**config.mk**
```make
export PLATFORM = ihp-sg13g2
export DESIGN_NAME = async_receiver
export DESIGN_NICKNAME = d
export VERILOG_FILES = /design/src/rtl/uart_pkg.sv /design/src/rtl/baud_tick_gen.sv /design/src/rtl/async_receiver.sv
export SDC_FILE = /design/constraint.sdc
export NUM_CORES = 1
export LEC_CHECK = 0
export ABC_AREA = 1
export BUFFER_PORTS_ARGS = -buffer_cell sg13g2_buf_4
export CAP_MARGIN = 20
export CORE_MARGIN = 35
export CORE_UTILIZATION = 62
export CTS_CLUSTER_SIZE = 4
export DETAILED_ROUTE_END_ITERATION = 10
export MAX_ROUTING_LAYER = Metal4
export PLACE_DENSITY = 0.87
export SLEW_MARGIN = 20
export SYNTH_ARGS = -nofsm -noshare
export SYNTH_HDL_FRONTEND = slang
export SYNTH_SLANG_ARGS = --single-unit
```
**constraint.sdc**
```tcl
create_clock -name clk -period 1.9 [get_ports clk]
set_clock_uncertainty 0.1 [all_clocks]
set_input_delay 0.19 -clock clk [delete_from_list [all_inputs] [get_ports clk]]
set_output_delay 0.19 -clock clk [all_outputs]
set_load 0.01 [all_outputs]
```
**src/rtl/uart_pkg.sv**
```systemverilog
// rtl/uart_pkg.sv - shared UART state encodings, default rates and divider math
// Contents:
//   DEFAULT_CLK_FREQ, DEFAULT_BAUD, DEFAULT_OVERSAMPLE : default parameters
//   rx_state_t                                         : receiver FSM encoding
//   calc_div()                                         : clk cycles per oversample tick
package uart_pkg;

   localparam int DEFAULT_CLK_FREQ   = 50_000_000;
   localparam int DEFAULT_BAUD       = 115_200;
   localparam int DEFAULT_OVERSAMPLE = 16;

   typedef enum logic [2:0] {
      IDLE      = 3'd0,
      START     = 3'd1,
      DATA      = 3'd2,
      STOP      = 3'd3,
      WAIT_HIGH = 3'd4
   } rx_state_t;

   // Integer division; clamped to 1 so a too-fast baud still yields a tick every clk.
   function automatic int calc_div(input int clk_freq, input int baud, input int oversample);
      int d;
      d = clk_freq / (baud * oversample);
      if (d < 1) begin
         d = 1;
      end
      return d;
   endfunction

endpackage

```
**src/rtl/baud_tick_gen.sv**
```systemverilog
// rtl/baud_tick_gen.sv - free-running oversample tick generator
// Ports:
//   clk   in  system clock
//   rst_n in  asynchronous active-low reset (divider cleared to 0)
//   tick  out one-clk pulse every calc_div(CLK_FREQ, BAUD, OVERSAMPLE) clks
module baud_tick_gen
   import uart_pkg::*;
#(
   parameter int CLK_FREQ   = DEFAULT_CLK_FREQ,
   parameter int BAUD       = DEFAULT_BAUD,
   parameter int OVERSAMPLE = DEFAULT_OVERSAMPLE
) (
   input  logic clk,
   input  logic rst_n,
   output logic tick
);

   localparam int DIV = calc_div(CLK_FREQ, BAUD, OVERSAMPLE);
   localparam int CW  = (DIV > 1) ? $clog2(DIV) : 1;
   localparam logic [CW-1:0] LAST = CW'(DIV - 1);

   logic [CW-1:0] cnt;

   always_ff @(posedge clk or negedge rst_n) begin
      if (!rst_n) begin
         cnt  <= '0;
         tick <= 1'b0;
      end else if (cnt == LAST) begin
         cnt  <= '0;
         tick <= 1'b1;
      end else begin
         cnt  <= cnt + CW'(1);
         tick <= 1'b0;
      end
   end

endmodule

```
**src/rtl/async_receiver.sv**
```systemverilog
// rtl/async_receiver.sv - 8N1 UART receiver with majority-filtered oversampling
// Ports:
//   clk            in  system clock
//   rst_n          in  asynchronous active-low reset
//   RxD            in  asynchronous serial line, idle high, LSB first
//   RxD_data       out last correctly framed byte
//   RxD_data_ready out one-clk pulse when RxD_data is updated
//   RxD_frame_err  out one-clk pulse when the stop bit samples low
//   RxD_busy       out high whenever the FSM is not IDLE
module async_receiver
   import uart_pkg::*;
#(
   parameter int CLK_FREQ   = DEFAULT_CLK_FREQ,
   parameter int BAUD       = DEFAULT_BAUD,
   parameter int OVERSAMPLE = DEFAULT_OVERSAMPLE
) (
   input  logic       clk,
   input  logic       rst_n,
   input  logic       RxD,
   output logic [7:0] RxD_data,
   output logic       RxD_data_ready,
   output logic       RxD_frame_err,
   output logic       RxD_busy
);

   localparam int CW = $clog2(OVERSAMPLE);
   localparam logic [CW-1:0] MID  = CW'(OVERSAMPLE / 2 - 1);
   localparam logic [CW-1:0] LAST = CW'(OVERSAMPLE - 1);

   logic            tick;
   logic            rx_meta;
   logic            rx_sync;
   logic [2:0]      hist;
   logic            filt;
   rx_state_t       state;
   logic [CW-1:0]   cnt;
   logic [2:0]      bit_idx;
   logic [7:0]      shreg;

   baud_tick_gen #(
      .CLK_FREQ   (CLK_FREQ),
      .BAUD       (BAUD),
      .OVERSAMPLE (OVERSAMPLE)
   ) u_tick (
      .clk   (clk),
      .rst_n (rst_n),
      .tick  (tick)
   );

   // Reset to the idle level so reset release never looks like a start edge.
   always_ff @(posedge clk or negedge rst_n) begin
      if (!rst_n) begin
         rx_meta <= 1'b1;
         rx_sync <= 1'b1;
      end else begin
         rx_meta <= RxD;
         rx_sync <= rx_meta;
      end
   end

   always_ff @(posedge clk or negedge rst_n) begin
      if (!rst_n) begin
         hist <= 3'b111;
      end else if (tick) begin
         hist <= {hist[1:0], rx_sync};
      end
   end

   // Decisions use the history as it stood before this tick's shift, so a line
   // held low is seen as a start bit on the third low tick.
   assign filt = (hist[0] & hist[1]) | (hist[0] & hist[2]) | (hist[1] & hist[2]);

   always_ff @(posedge clk or negedge rst_n) begin
      if (!rst_n) begin
         state          <= IDLE;
         cnt            <= '0;
         bit_idx        <= '0;
         shreg          <= '0;
         RxD_data       <= '0;
         RxD_data_ready <= 1'b0;
         RxD_frame_err  <= 1'b0;
      end else begin
         RxD_data_ready <= 1'b0;
         RxD_frame_err  <= 1'b0;
         if (tick) begin
            case (state)
               IDLE: begin
                  if (!filt) begin
                     state <= START;
                     cnt   <= '0;
                  end
               end
               START: begin
                  // Re-check at mid start bit; a high line here was a glitch.
                  if (cnt == MID) begin
                     cnt     <= '0;
                     bit_idx <= '0;
                     state   <= filt ? IDLE : DATA;
                  end else begin
                     cnt <= cnt + CW'(1);
                  end
               end
               DATA: begin
                  if (cnt == LAST) begin
                     cnt     <= '0;
                     shreg   <= {filt, shreg[7:1]};
                     bit_idx <= bit_idx + 3'd1;
                     if (bit_idx == 3'd7) begin
                        state <= STOP;
                     end
                  end else begin
                     cnt <= cnt + CW'(1);
                  end
               end
               STOP: begin
                  if (cnt == LAST) begin
                     cnt <= '0;
                     if (filt) begin
                        RxD_data       <= shreg;
                        RxD_data_ready <= 1'b1;
                        state          <= IDLE;
                     end else begin
                        RxD_frame_err <= 1'b1;
                        state         <= WAIT_HIGH;
                     end
                  end else begin
                     cnt <= cnt + CW'(1);
                  end
               end
               WAIT_HIGH: begin
                  // Hold off until the line idles so a break yields one error only.
                  if (filt) begin
                     state <= IDLE;
                  end
               end
               default: state <= IDLE;
            endcase
         end
      end
   end

   assign RxD_busy = (state != IDLE);

endmodule

```
* Word-level counts from Yosys, hierarchy flattened
Cells that the tools add are included.
** Storage, ports and cells
- Bits in registers :: 39
- Bits in latches :: 0
- Memory bits (writable) :: 0
- ROM bits :: 0
- Input port bits :: 3
- Logic and storage cells :: 70
- Memories :: 0
** Operators by class
- Add/sub/neg operators :: 3
- $mul :: 0
- Divide/modulo/power cells :: 0
- $lt $le $gt $ge :: 0
- Eq/ne operators :: 14
- Shifts and indexed selects :: 0
- Muxes and demuxes :: 26
- Bitwise gates (word level) :: 5
- Reductions and logical operators :: 10
** Operators with widths (count)
- two-way mux 3 bit :: 9
- one-hot mux 3 bit (5 select lines) :: 1
- two-way mux 4 bit :: 3
- != test 2 bit (second input constant) :: 6
- one-hot mux 4 bit (3 select lines) :: 1
- two-way mux 1 bit :: 9
- AND reduction 4 bit :: 2
- AND reduction 7 bit :: 1
- == test 3 x 2 -> 1 bit (second input constant) :: 2
- == test 3 bit (second input constant) :: 2
- one-hot mux 3 bit (2 select lines) :: 1
- AND reduction 3 bit :: 2
- nonzero test 3 bit :: 2
- adder 5 x 1 -> 5 bit (second input constant) :: 1
- == test 5 bit (second input constant) :: 1
- two-way mux 5 bit :: 1
- adder 4 x 1 -> 4 bit (second input constant) :: 1
- == test 4 x 3 -> 1 bit (second input constant) :: 1
- == test 4 bit (second input constant) :: 1
- adder 3 x 1 -> 3 bit (second input constant) :: 1
- bitwise AND 1 bit :: 3
- == test 3 x 1 -> 1 bit (second input constant) :: 1
- zero test 3 bit :: 1
- two-way mux 2 bit :: 1
- other kinds (3) :: 4

* Logic depth before layout (Yosys ltp)
Gate-level depths: netlist of run 1.
- Depth after elaboration :: 7
- Depth in mapped cells :: 9
- Depth with buffers taken out :: 9

* Hierarchy
Synthesis of run 1 repeated with hierarchy kept, for this count alone.
** Second synthesis, totals
- Cell total of the unflattened synthesis :: 193
- Area total of the unflattened synthesis :: 3209.7 sq um
** By module, submodules not included
- async_receiver :: instances 1, cells an instance 170, area an instance 2747.0 sq um
- baud_tick_gen :: instances 1, cells an instance 23, area an instance 462.7 sq um

* Worst setup path after synthesis of run 1
Ideal clock, no wire load.
- Path kind :: register to register
- Start :: register cnt[0]
- End :: register RxD_data[0]
- Arrival time :: 0.853 ns
- Setup slack :: 0.821 ns
- Stages on the path, launching flop included :: 8
- Path through :: dfrbpq_1 > nand2_2 > nor2b_2 > nand3_1 > inv_2 > nand2_2 > buf_8 > o21ai_1
** On the way
- Longest elaborated chain between the ends :: 2
** RTL lines
- start, declared :: line async_receiver.sv:36 : logic [CW-1:0] cnt;
- start signal, assigned :: line async_receiver.sv:100 : cnt <= cnt + CW'(1);
- start signal, assigned :: line async_receiver.sv:112 : cnt <= cnt + CW'(1);
- start signal, assigned :: line async_receiver.sv:127 : cnt <= cnt + CW'(1);
- == test 4 bit :: line async_receiver.sv:116 : if (cnt == LAST) begin
- AND reduction 4 bit (no line)
- end signal, assigned :: line async_receiver.sv:119 : RxD_data <= shreg;
- end, declared :: line async_receiver.sv:20 : output logic [7:0] RxD_data,
No other way between the ends.
A chain may end at the register's enable or synchronous reset.

* Worst setup path after layout of run 1
- Start :: register cnt[0]
- End :: register shreg[4]
** On the way
- Longest elaborated chain between the ends :: 2
** RTL lines
- == test 4 bit :: line async_receiver.sv:104 : if (cnt == LAST) begin
- AND reduction 3 bit (no line)
- end signal, assigned :: line async_receiver.sv:106 : shreg <= {filt, shreg[7:1]};
- end, declared :: line async_receiver.sv:38 : logic [7:0] shreg;
No other way between the ends.

==> metrics, run 1 <==
status complete, no violations; # resized after CTS 0; dpl cells 219; RR Startpoint cnt[0]$_DFFE_PN0P_; setup bufs post-CTS 0; post-synth design cell area 0.00320 sq mm; Final min period 1.39 ns; IR drop worst, VDD 0.00342 V; Port Buffers 13; Cell Area, Placed 0.00341 sq mm; Metal2 Routed Length 2570 um; ant diodes 0; final setup vio count 0; Hold Vio Cnt, Final 0; antenna violations before repair 0; Final Util 73.2%; Post-Synthesis Net Count 201; GRT overflow 0; worst slew pin tran 0.234 ns; DRT Wirelength 4670 um; Finished Layout Cells 230; Post-route DRC 0; Pins Over Slew Limit 0; DIE AREA 0.0201 sq mm; die height 142 um; Starting Density 65.7%; vias per std cell 5.73; relative slew slack 90.7%; GRT Total Usage 4.66%; DRT Pass-1 Iters 4; Fillers 218; leakage power 102 nW; Multi-input gate area 0.00105 sq mm; NumNets Final 234; Critical Path Start cnt[0]$_DFFE_PN0P_; number of DRC markers in iteration 0 68; vias in the first global route 1309; Final Cell Area 0.00356 sq mm; Worst-Skew Late Latency 0.22 ns; Yosys top cell area share 59.8%; DR top layer Metal4; Mean Syn Cell Area 16.1 sq um; H-tree depth 3; Cell variety after synth 20; setup TNS 0 ns; Synth Warn # 1; sequential cell area 0.00191 sq mm; first-pass GRT wire length 7610 um; sequential area share after synthesis 59.8%; I/O pins 14; CTS buffer count 9; Worst-path clk slew 0.04 ns; Hold WC Path Type in2async; Period Utilization, post-route 73.3%; Critical Path AT 1.38 ns; clock sink count 39; drt wl/cell 20.3 um; CTS tree built; row count 18; commonest cells in the netlist 52 x nand2_1, 39 x dfrbpq_1, 32 x inv_1; Pwr Density 410 mW/mm^2; chip width 142 um; Root Buffer buf_4; share of cells above drive strength 1 13.0%; Required @ worst endpoint 1.89 ns; ys flop type dfrbpq_1; largest net degree at the start of global routing 9; max-cap violations 0; Vias 1319; Detail Placement HPWL 3730 um; WHS 0.0575 ns; worst-path fanout max 8; WL Metal3 1910 um; Core Region 0.00487 sq mm; Routed Antenna Nets 0; max frequency 718 MHz; Area growth syn-to-layout 11.4%; most frequent cell after synthesis nand2_1; Longest Clk Path Bufs 2; crit path launch type flip-flop; Crit Path Class reg2reg; CP Capture Type flip-flop; Syn Inst Count 198; post-synth top area cell dfrbpq_1; pins over their fanout limit 0; tap cells 0; global placer's final weighted congestion 0.598; Synth area leaders dfrbpq_1 60%, nand2_1 12%, o21ai_1 8.0%, inv_1 5.5%, nor2_1 3.2%; RSZ-0062 raised after global routing no; WL Metal4 182 um; Yosys reg bits 39
[kinds of logic (layout without fill, tap and decap cells)]
family | count (synthesis) | count (layout) | synth area share (%)
compound gates | 34 | 34 | 10.1
xor+xnor | 3 | 3 | 1.36
buf+inv | 36 | 68 | 7.44
simple gates | 86 | 86 | 21.3
flops | 39 | 39 | 59.8
[placed cells by master, fill, tap and decap left out]
cell type,Yosys,layout
dlygate4sd3_1,0,1
nand3_1,7,7
nor2_1,14,14
o21ai_1,28,28
a21o_1,1,1
nor3_2,1,1
buf_4,0,22
and3_1,1,1
nand2_1,52,52
a21oi_1,3,3
inv_2,1,1
dfrbpq_1,39,39
xnor2_1,1,1
nor2b_2,1,1
nor3_1,5,5
nand2_2,3,3
a21oi_2,2,2
xor2_1,2,2
buf_1,0,11
inv_1,32,33
nand2b_1,2,2
[registers in the layout (all words and copies together) (netlist names)]
register        flops
RxD_data            8
state               3
rx_sync             1
shreg               8
u_tick.cnt          5
RxD_data_ready      1
cnt                 4
rx_meta             1
bit_idx             3
hist                3
u_tick.tick         1
RxD_frame_err       1
[critical path, stage by stage, from the launching register on]
cell and delay (ns):
dfrbpq_1 0.22, nand2_2 0.08, nor2b_2 0.08, nand3_1 0.21, inv_2 0.08, nand2_2 0.09
buf_1 0.14, buf_1 0.15, o21ai_1 0.11
[worst paths after layout]
check                      slack (ns)                       to  depth (start not counted)
min reg2reg                      0.10        rx_sync$_DFF_PN1_                          0
min in group clk                 0.10        rx_sync$_DFF_PN1_                          0
min                              0.06  RxD_data[5]$_DFFE_PN0P_                          1
max reg2reg                      0.51     shreg[4]$_DFFE_PN0P_                          8
max in group asynchronous        1.16       cnt[1]$_DFFE_PN0P_                          3
max                              0.51     shreg[4]$_DFFE_PN0P_                          8
[metal layers]
| metal | vias to the layer above | GRT usage, % |
|---|---|---|
| Metal5 | - | - |
| Metal4 | 0 | 0 |
| Metal3 | 39 | 5.10 |
| Metal2 | 562 | 8.77 |
| Metal1 | 718 | - |
[power by group]
part / switching (mW) / internal, mW
combinational: 0.0115 / 0.00535
clock: 0.167 / 0.175
sequential: 0.000802 / 1.10
[final cells by class]
cell class	count	share of cell area (%)
clock buffers	9	3.67
clock inverters	1	0.153
inverters	33	5.10
multi-input cells	123	29.4
flip-flops and latches	39	53.7
repair buffers	25	8.00
[per-stage QoR]
stage	setup WS, ns	power [mW]
floorplan	0.821	1.11
global placement	0.612	1.13
detailed placement	0.543	1.13
CTS	0.514	1.47
global route	0.400	1.50
finish	0.508	1.46
[timing repair]
item | in CTS | in global routing
hold endpoints to repair | 1 | 0
hold buffers | 1 | 0
setup endpoints to repair | 0 | 0
(Power assumes the default switching activity.)
==> run 2, diff against run 1 <==
CORE_UTILIZATION = 58   (was 62)
PLACE_DENSITY = 0.83   (was 0.87)
clock period = 1.4 ns   (was 1.9 ns; I/O delays follow)
==> run 2 against run 1 <==
Clock power up 37%. Die area up 3.5%. Core utilization down 2.2 points. Final cell count up 0.43%. Count of clock-buffer cells in the layout unchanged. Sequential power up 35%. Combinational power up 44%. Fmax up 9.4%. Non-clock buffer count up 1. Critical path depth down 2. Global-route usage down 0.36 points. First-iteration DRC count down 29%.
==> metrics, run 2 (same netlist as run 1, synthesis figures left out) <==
status complete, no violations; global placer's final weighted congestion 0.585; Pins Over Slew Limit 0; Longest Clk Path Bufs 2; vias in the first global route 1223; CP peak stage delay 0.24 ns; Starting Density 63.5%; commonest non-fill, non-tap cells in the layout 52 x nand2_1, 39 x dfrbpq_1, 33 x inv_1; Vias 1298; Root Buffer buf_4; largest net degree at the start of global routing 9; max frequency 786 MHz; Worst Path Buf+Inv 2; Critical Path AT 1.25 ns; GRT overflow 0; IR drop worst, VDD 0.00528 V; most common cell after layout, fill and taps aside nand2_1; clock sink count 39; Cell Area, Placed 0.00341 sq mm; vias per std cell 5.62; Routed Antenna Nets 0; NumNets Final 235; worst-path fanout max 5; Core Region 0.00503 sq mm; GRT Total Usage 4.30%; CP Capture Type flip-flop; Reg2Reg Setup Slack 0.13 ns; WL Metal4 73 um; Detail Placement HPWL 3800 um; DRT Pass-1 Iters 4; H-tree depth 3; Largest regs RxD_data x8, shreg x8, u_tick.cnt x5; CTS tree built; max-cap violations 0; chip width 144 um; Required @ worst endpoint 1.37 ns; drt wl/cell 20.3 um; Multi-input gate area 0.00105 sq mm; dpl cells 220; share of cells above drive strength 1 13.0%; PnR worst setup slack 0.128 ns; pins over their fanout limit 0; setup TNS 0 ns; relative slew slack 91.2%; row count 18; die height 144 um; Hold WC Path Type in2async; GR Util Metal2 8.33%; crit path launch type flip-flop; Metal2 Routed Length 2840 um; critical path cell sequence inv_1 > nor3_1 > inv_1 > o21ai_1 > nand2_1 > o21ai_1; Fillers 220; Final Cell Area 0.00357 sq mm; leakage power 113 nW; worst slew pin tran 0.221 ns; CP top delay family simple AND/OR/NAND/NOR gates; tap cells 0; Worst-path clk slew 0.04 ns; Port Buffers 13; ant diodes 0; I/O pins 14; Hold Vio Cnt, Final 0; CTS buffer count 9; Area growth syn-to-layout 11.6%; sequential cell area 0.00191 sq mm; antenna violations before repair 0; Final min period 1.27 ns; WL Metal3 1780 um; Crit Path Class reg2reg; gr busiest metal Metal2; first-pass GRT wire length 7500 um; setup bufs post-CTS 0; dpl ws 0.165 ns; number of DRC markers in iteration 0 48; Period Utilization, post-route 90.9%; DIE AREA 0.0208 sq mm; critical path's slowest cell dfrbpq_1; GR Layer Usage Metal3 4.52%; final setup vio count 0; Post-route DRC 0; DRT Wirelength 4700 um; RSZ-0062 raised after global routing no; Worst-Skew Late Latency 0.22 ns; Finished Layout Cells 231; GRT Metal4 Usage 0%; Pwr Density 557 mW/mm^2
[run 2: cell count changes in the layout (fill, tap and decap cells not counted), sizes merged]
cell	before	now
buf	33	34
[run 2: layout make-up]
type / instances / area share [%]
clock buffer: 9 / 3.66
multi-input combinational: 123 / 29.3
sequential: 39 / 53.6
clock inverter: 1 / 0.153
inverter: 33 / 5.09
timing repair buffer: 26 / 8.19
[run 2: repair_timing]
| item | CTS | global route |
|---|---|---|
| endpoints found under the hold margin | 1 | 0 |
| hold buffers | 1 | 0 |
| gates resized for setup | 0 | 0 |
[run 2: metrics by stage]
step	power (mW)	util [%]	hold slack, ns
global placement	1.53	67.9	0.0864
global route	2.04	70.9	0.00925
finish	1.99	70.9	0.0285
floorplan	1.51	-	0.0836
CTS	2.00	70.9	0.0206
detailed placement	1.53	67.9	0.0896
[run 2: path summary, 6_finish.rpt]
path,from,to,cells past startpoint
setup / recovery,state[0]$_DFFE_PN0P_,bit_idx[2]$_DFFE_PN0P_,6
hold / removal,rst_n,RxD_data_ready$_DFF_PN0_,1
setup reg to reg,state[0]$_DFFE_PN0P_,bit_idx[2]$_DFFE_PN0P_,6
hold reg to reg,rx_meta$_DFF_PN1_,rx_sync$_DFF_PN1_,0
max in group asynchronous,rst_n,state[2]$_DFFE_PN0P_,3
min in group clk,rx_meta$_DFF_PN1_,rx_sync$_DFF_PN1_,0
[run 2: report_power, final]
group          internal (mW)  switching [mW]
Clock                  0.237           0.231
Sequential              1.49         0.00104
Combinational        0.00772          0.0165
[run 2: routing by layer]
layer,vias up,part of all wire (%)
Metal2,560,61
Metal1,721,-
Metal3,17,38
Metal5,-,0
Metal4,0,1.6
==> run 3, diff against run 2 <==
CORE_UTILIZATION = 62   (was 58)
PLACE_DENSITY = 0.87   (was 0.83)
clock period = 1.5 ns   (was 1.4 ns; I/O delays follow)
==> run 3 against run 2 <==
Sequential share of layout area rose by 0.11 points. Core utilization rose by 2.2 points. Fmax fell by 0.93%. Combinational power fell by 12%. Routed wire length rose by 3.3%. Highest routed layer unchanged.
==> metrics, run 3 (same netlist as run 1, synthesis figures left out) <==
status complete, no violations; Worst-Skew Late Latency 0.21 ns; worst-path fanout max 8; max frequency 779 MHz; antenna violations before repair 0; tap cells 0; WL Metal4 154 um; Pwr Density 521 mW/mm^2; drt wl/cell 21.1 um; Critical Path AT 1.27 ns; first-pass GRT wire length 8010 um; GRT Total Usage 4.84%; ant diodes 0; share of cells above drive strength 1 13.0%; critical path cell sequence nand2_2 > nor2b_2 > nand3_1 > inv_2 > nand2_2 > buf_1 > o21ai_1; Hold Vio Cnt, Final 0; Final Cell Area 0.00356 sq mm; Vias 1355; Routed Antenna Nets 0; Crit Path Class reg2reg; GRT overflow 0; NumNets Final 234; crit path launch type flip-flop; die height 142 um; H-tree depth 3; Root Buffer buf_4; Post-route DRC 0; CTS buffer count 9; CP peak stage delay 0.23 ns; CP top delay family simple AND/OR/NAND/NOR gates; Area growth syn-to-layout 11.4%; commonest non-fill, non-tap cells in the layout 52 x nand2_1, 39 x dfrbpq_1, 33 x inv_1; Hold WC Path Type in2async; Final min period 1.28 ns; Metal2 Routed Length 2740 um; worst slew pin tran 0.249 ns; Cell Area, Placed 0.00341 sq mm; DRT Wirelength 4850 um; vias per std cell 5.89; number of DRC markers in iteration 0 96; critical path's slowest cell dfrbpq_1; I/O pins 14; pins over their fanout limit 0; PnR worst setup slack 0.216 ns; global placer's final weighted congestion 0.589; Worst Path Buf+Inv 2; Reg2Reg Setup Slack 0.22 ns; Largest regs RxD_data x8, shreg x8, u_tick.cnt x5; row count 18; vias in the first global route 1356; dpl ws 0.253 ns; largest net degree at the start of global routing 9; Starting Density 65.7%; DIE AREA 0.0201 sq mm; Longest Clk Path Bufs 2; Period Utilization, post-route 85.6%; CP dominant cell by count nand2_2; relative slew slack 90.1%; WL Metal3 1960 um; max-cap violations 0; CTS tree built; chip width 142 um; Core Region 0.00487 sq mm; clock sink count 39; IR drop worst, VDD 0.00357 V; Port Buffers 13; final setup vio count 0; Pins Over Slew Limit 0; Required @ worst endpoint 1.48 ns; Worst-path clk slew 0.04 ns; setup TNS 0 ns; DRT Pass-1 Iters 4; CP Capture Type flip-flop; most common cell after layout, fill and taps aside nand2_1; leakage power 106 nW; Detail Placement HPWL 3830 um; RSZ-0062 raised after global routing no
run 3: changes by cell type in the layout (fill, tap and decap cells not counted), sizes merged:
| cell | change |
|---|---|
| buf | -1 |
run 3: final cells by class:
type                       count  area (sq um)
clock buffer                   9           131
clock inverter                 1          5.44
fill                         197          1310
inverter                      33           181
multi-input combinational    123          1050
sequential                    39          1910
timing repair buffer          25           285
run 3: final timing paths:
| path | startpoint | endpoint | cells after the start |
|---|---|---|---|
| worst min register to register | rx_meta$_DFF_PN1_ | rx_sync$_DFF_PN1_ | 0 |
| worst min-delay path | rst_n | shreg[3]$_DFFE_PN0P_ | 1 |
| worst max register to register | cnt[0]$_DFFE_PN0P_ | shreg[6]$_DFFE_PN0P_ | 7 |
| min in group clk | rx_meta$_DFF_PN1_ | rx_sync$_DFF_PN1_ | 0 |
| worst max-delay path | cnt[0]$_DFFE_PN0P_ | shreg[6]$_DFFE_PN0P_ | 7 |
| max in group asynchronous | rst_n | u_tick.cnt[2]$_DFF_PN0_ | 3 |
run 3: power breakdown:
group          internal [mW]  switching, mW
Sequential              1.39        0.00100
Clock                  0.222          0.219
Combinational        0.00680         0.0147
run 3: per-layer routing:
layer | GRT usage, % | vias up | share of wire, %
Metal5 | - | - | 0
Metal4 | 0 | 0 | 3.2
Metal3 | 5.06 | 30 | 40
Metal2 | 9.40 | 608 | 56
Metal1 | - | 717 | -
run 3: per-stage QoR:
stage          util, %  hold WS [ns]  power [mW]  std cells
2_1_floorplan        -        0.0836        1.41        198
3_3_place_gp      70.0        0.0877        1.43        219
3_5_place_dp      70.0        0.0842        1.43        219
4_1_cts           73.2        0.0285        1.87        230
5_1_grt           73.2        0.0200        1.91        230
6_report          73.2        0.0337        1.86        230
run 3: what timing repair did:
item                      in CTS  in global routing
hold endpoints to repair       1                  0
hold buffers                   1                  0
setup buffers                  0                  0
resized for setup              0                  0
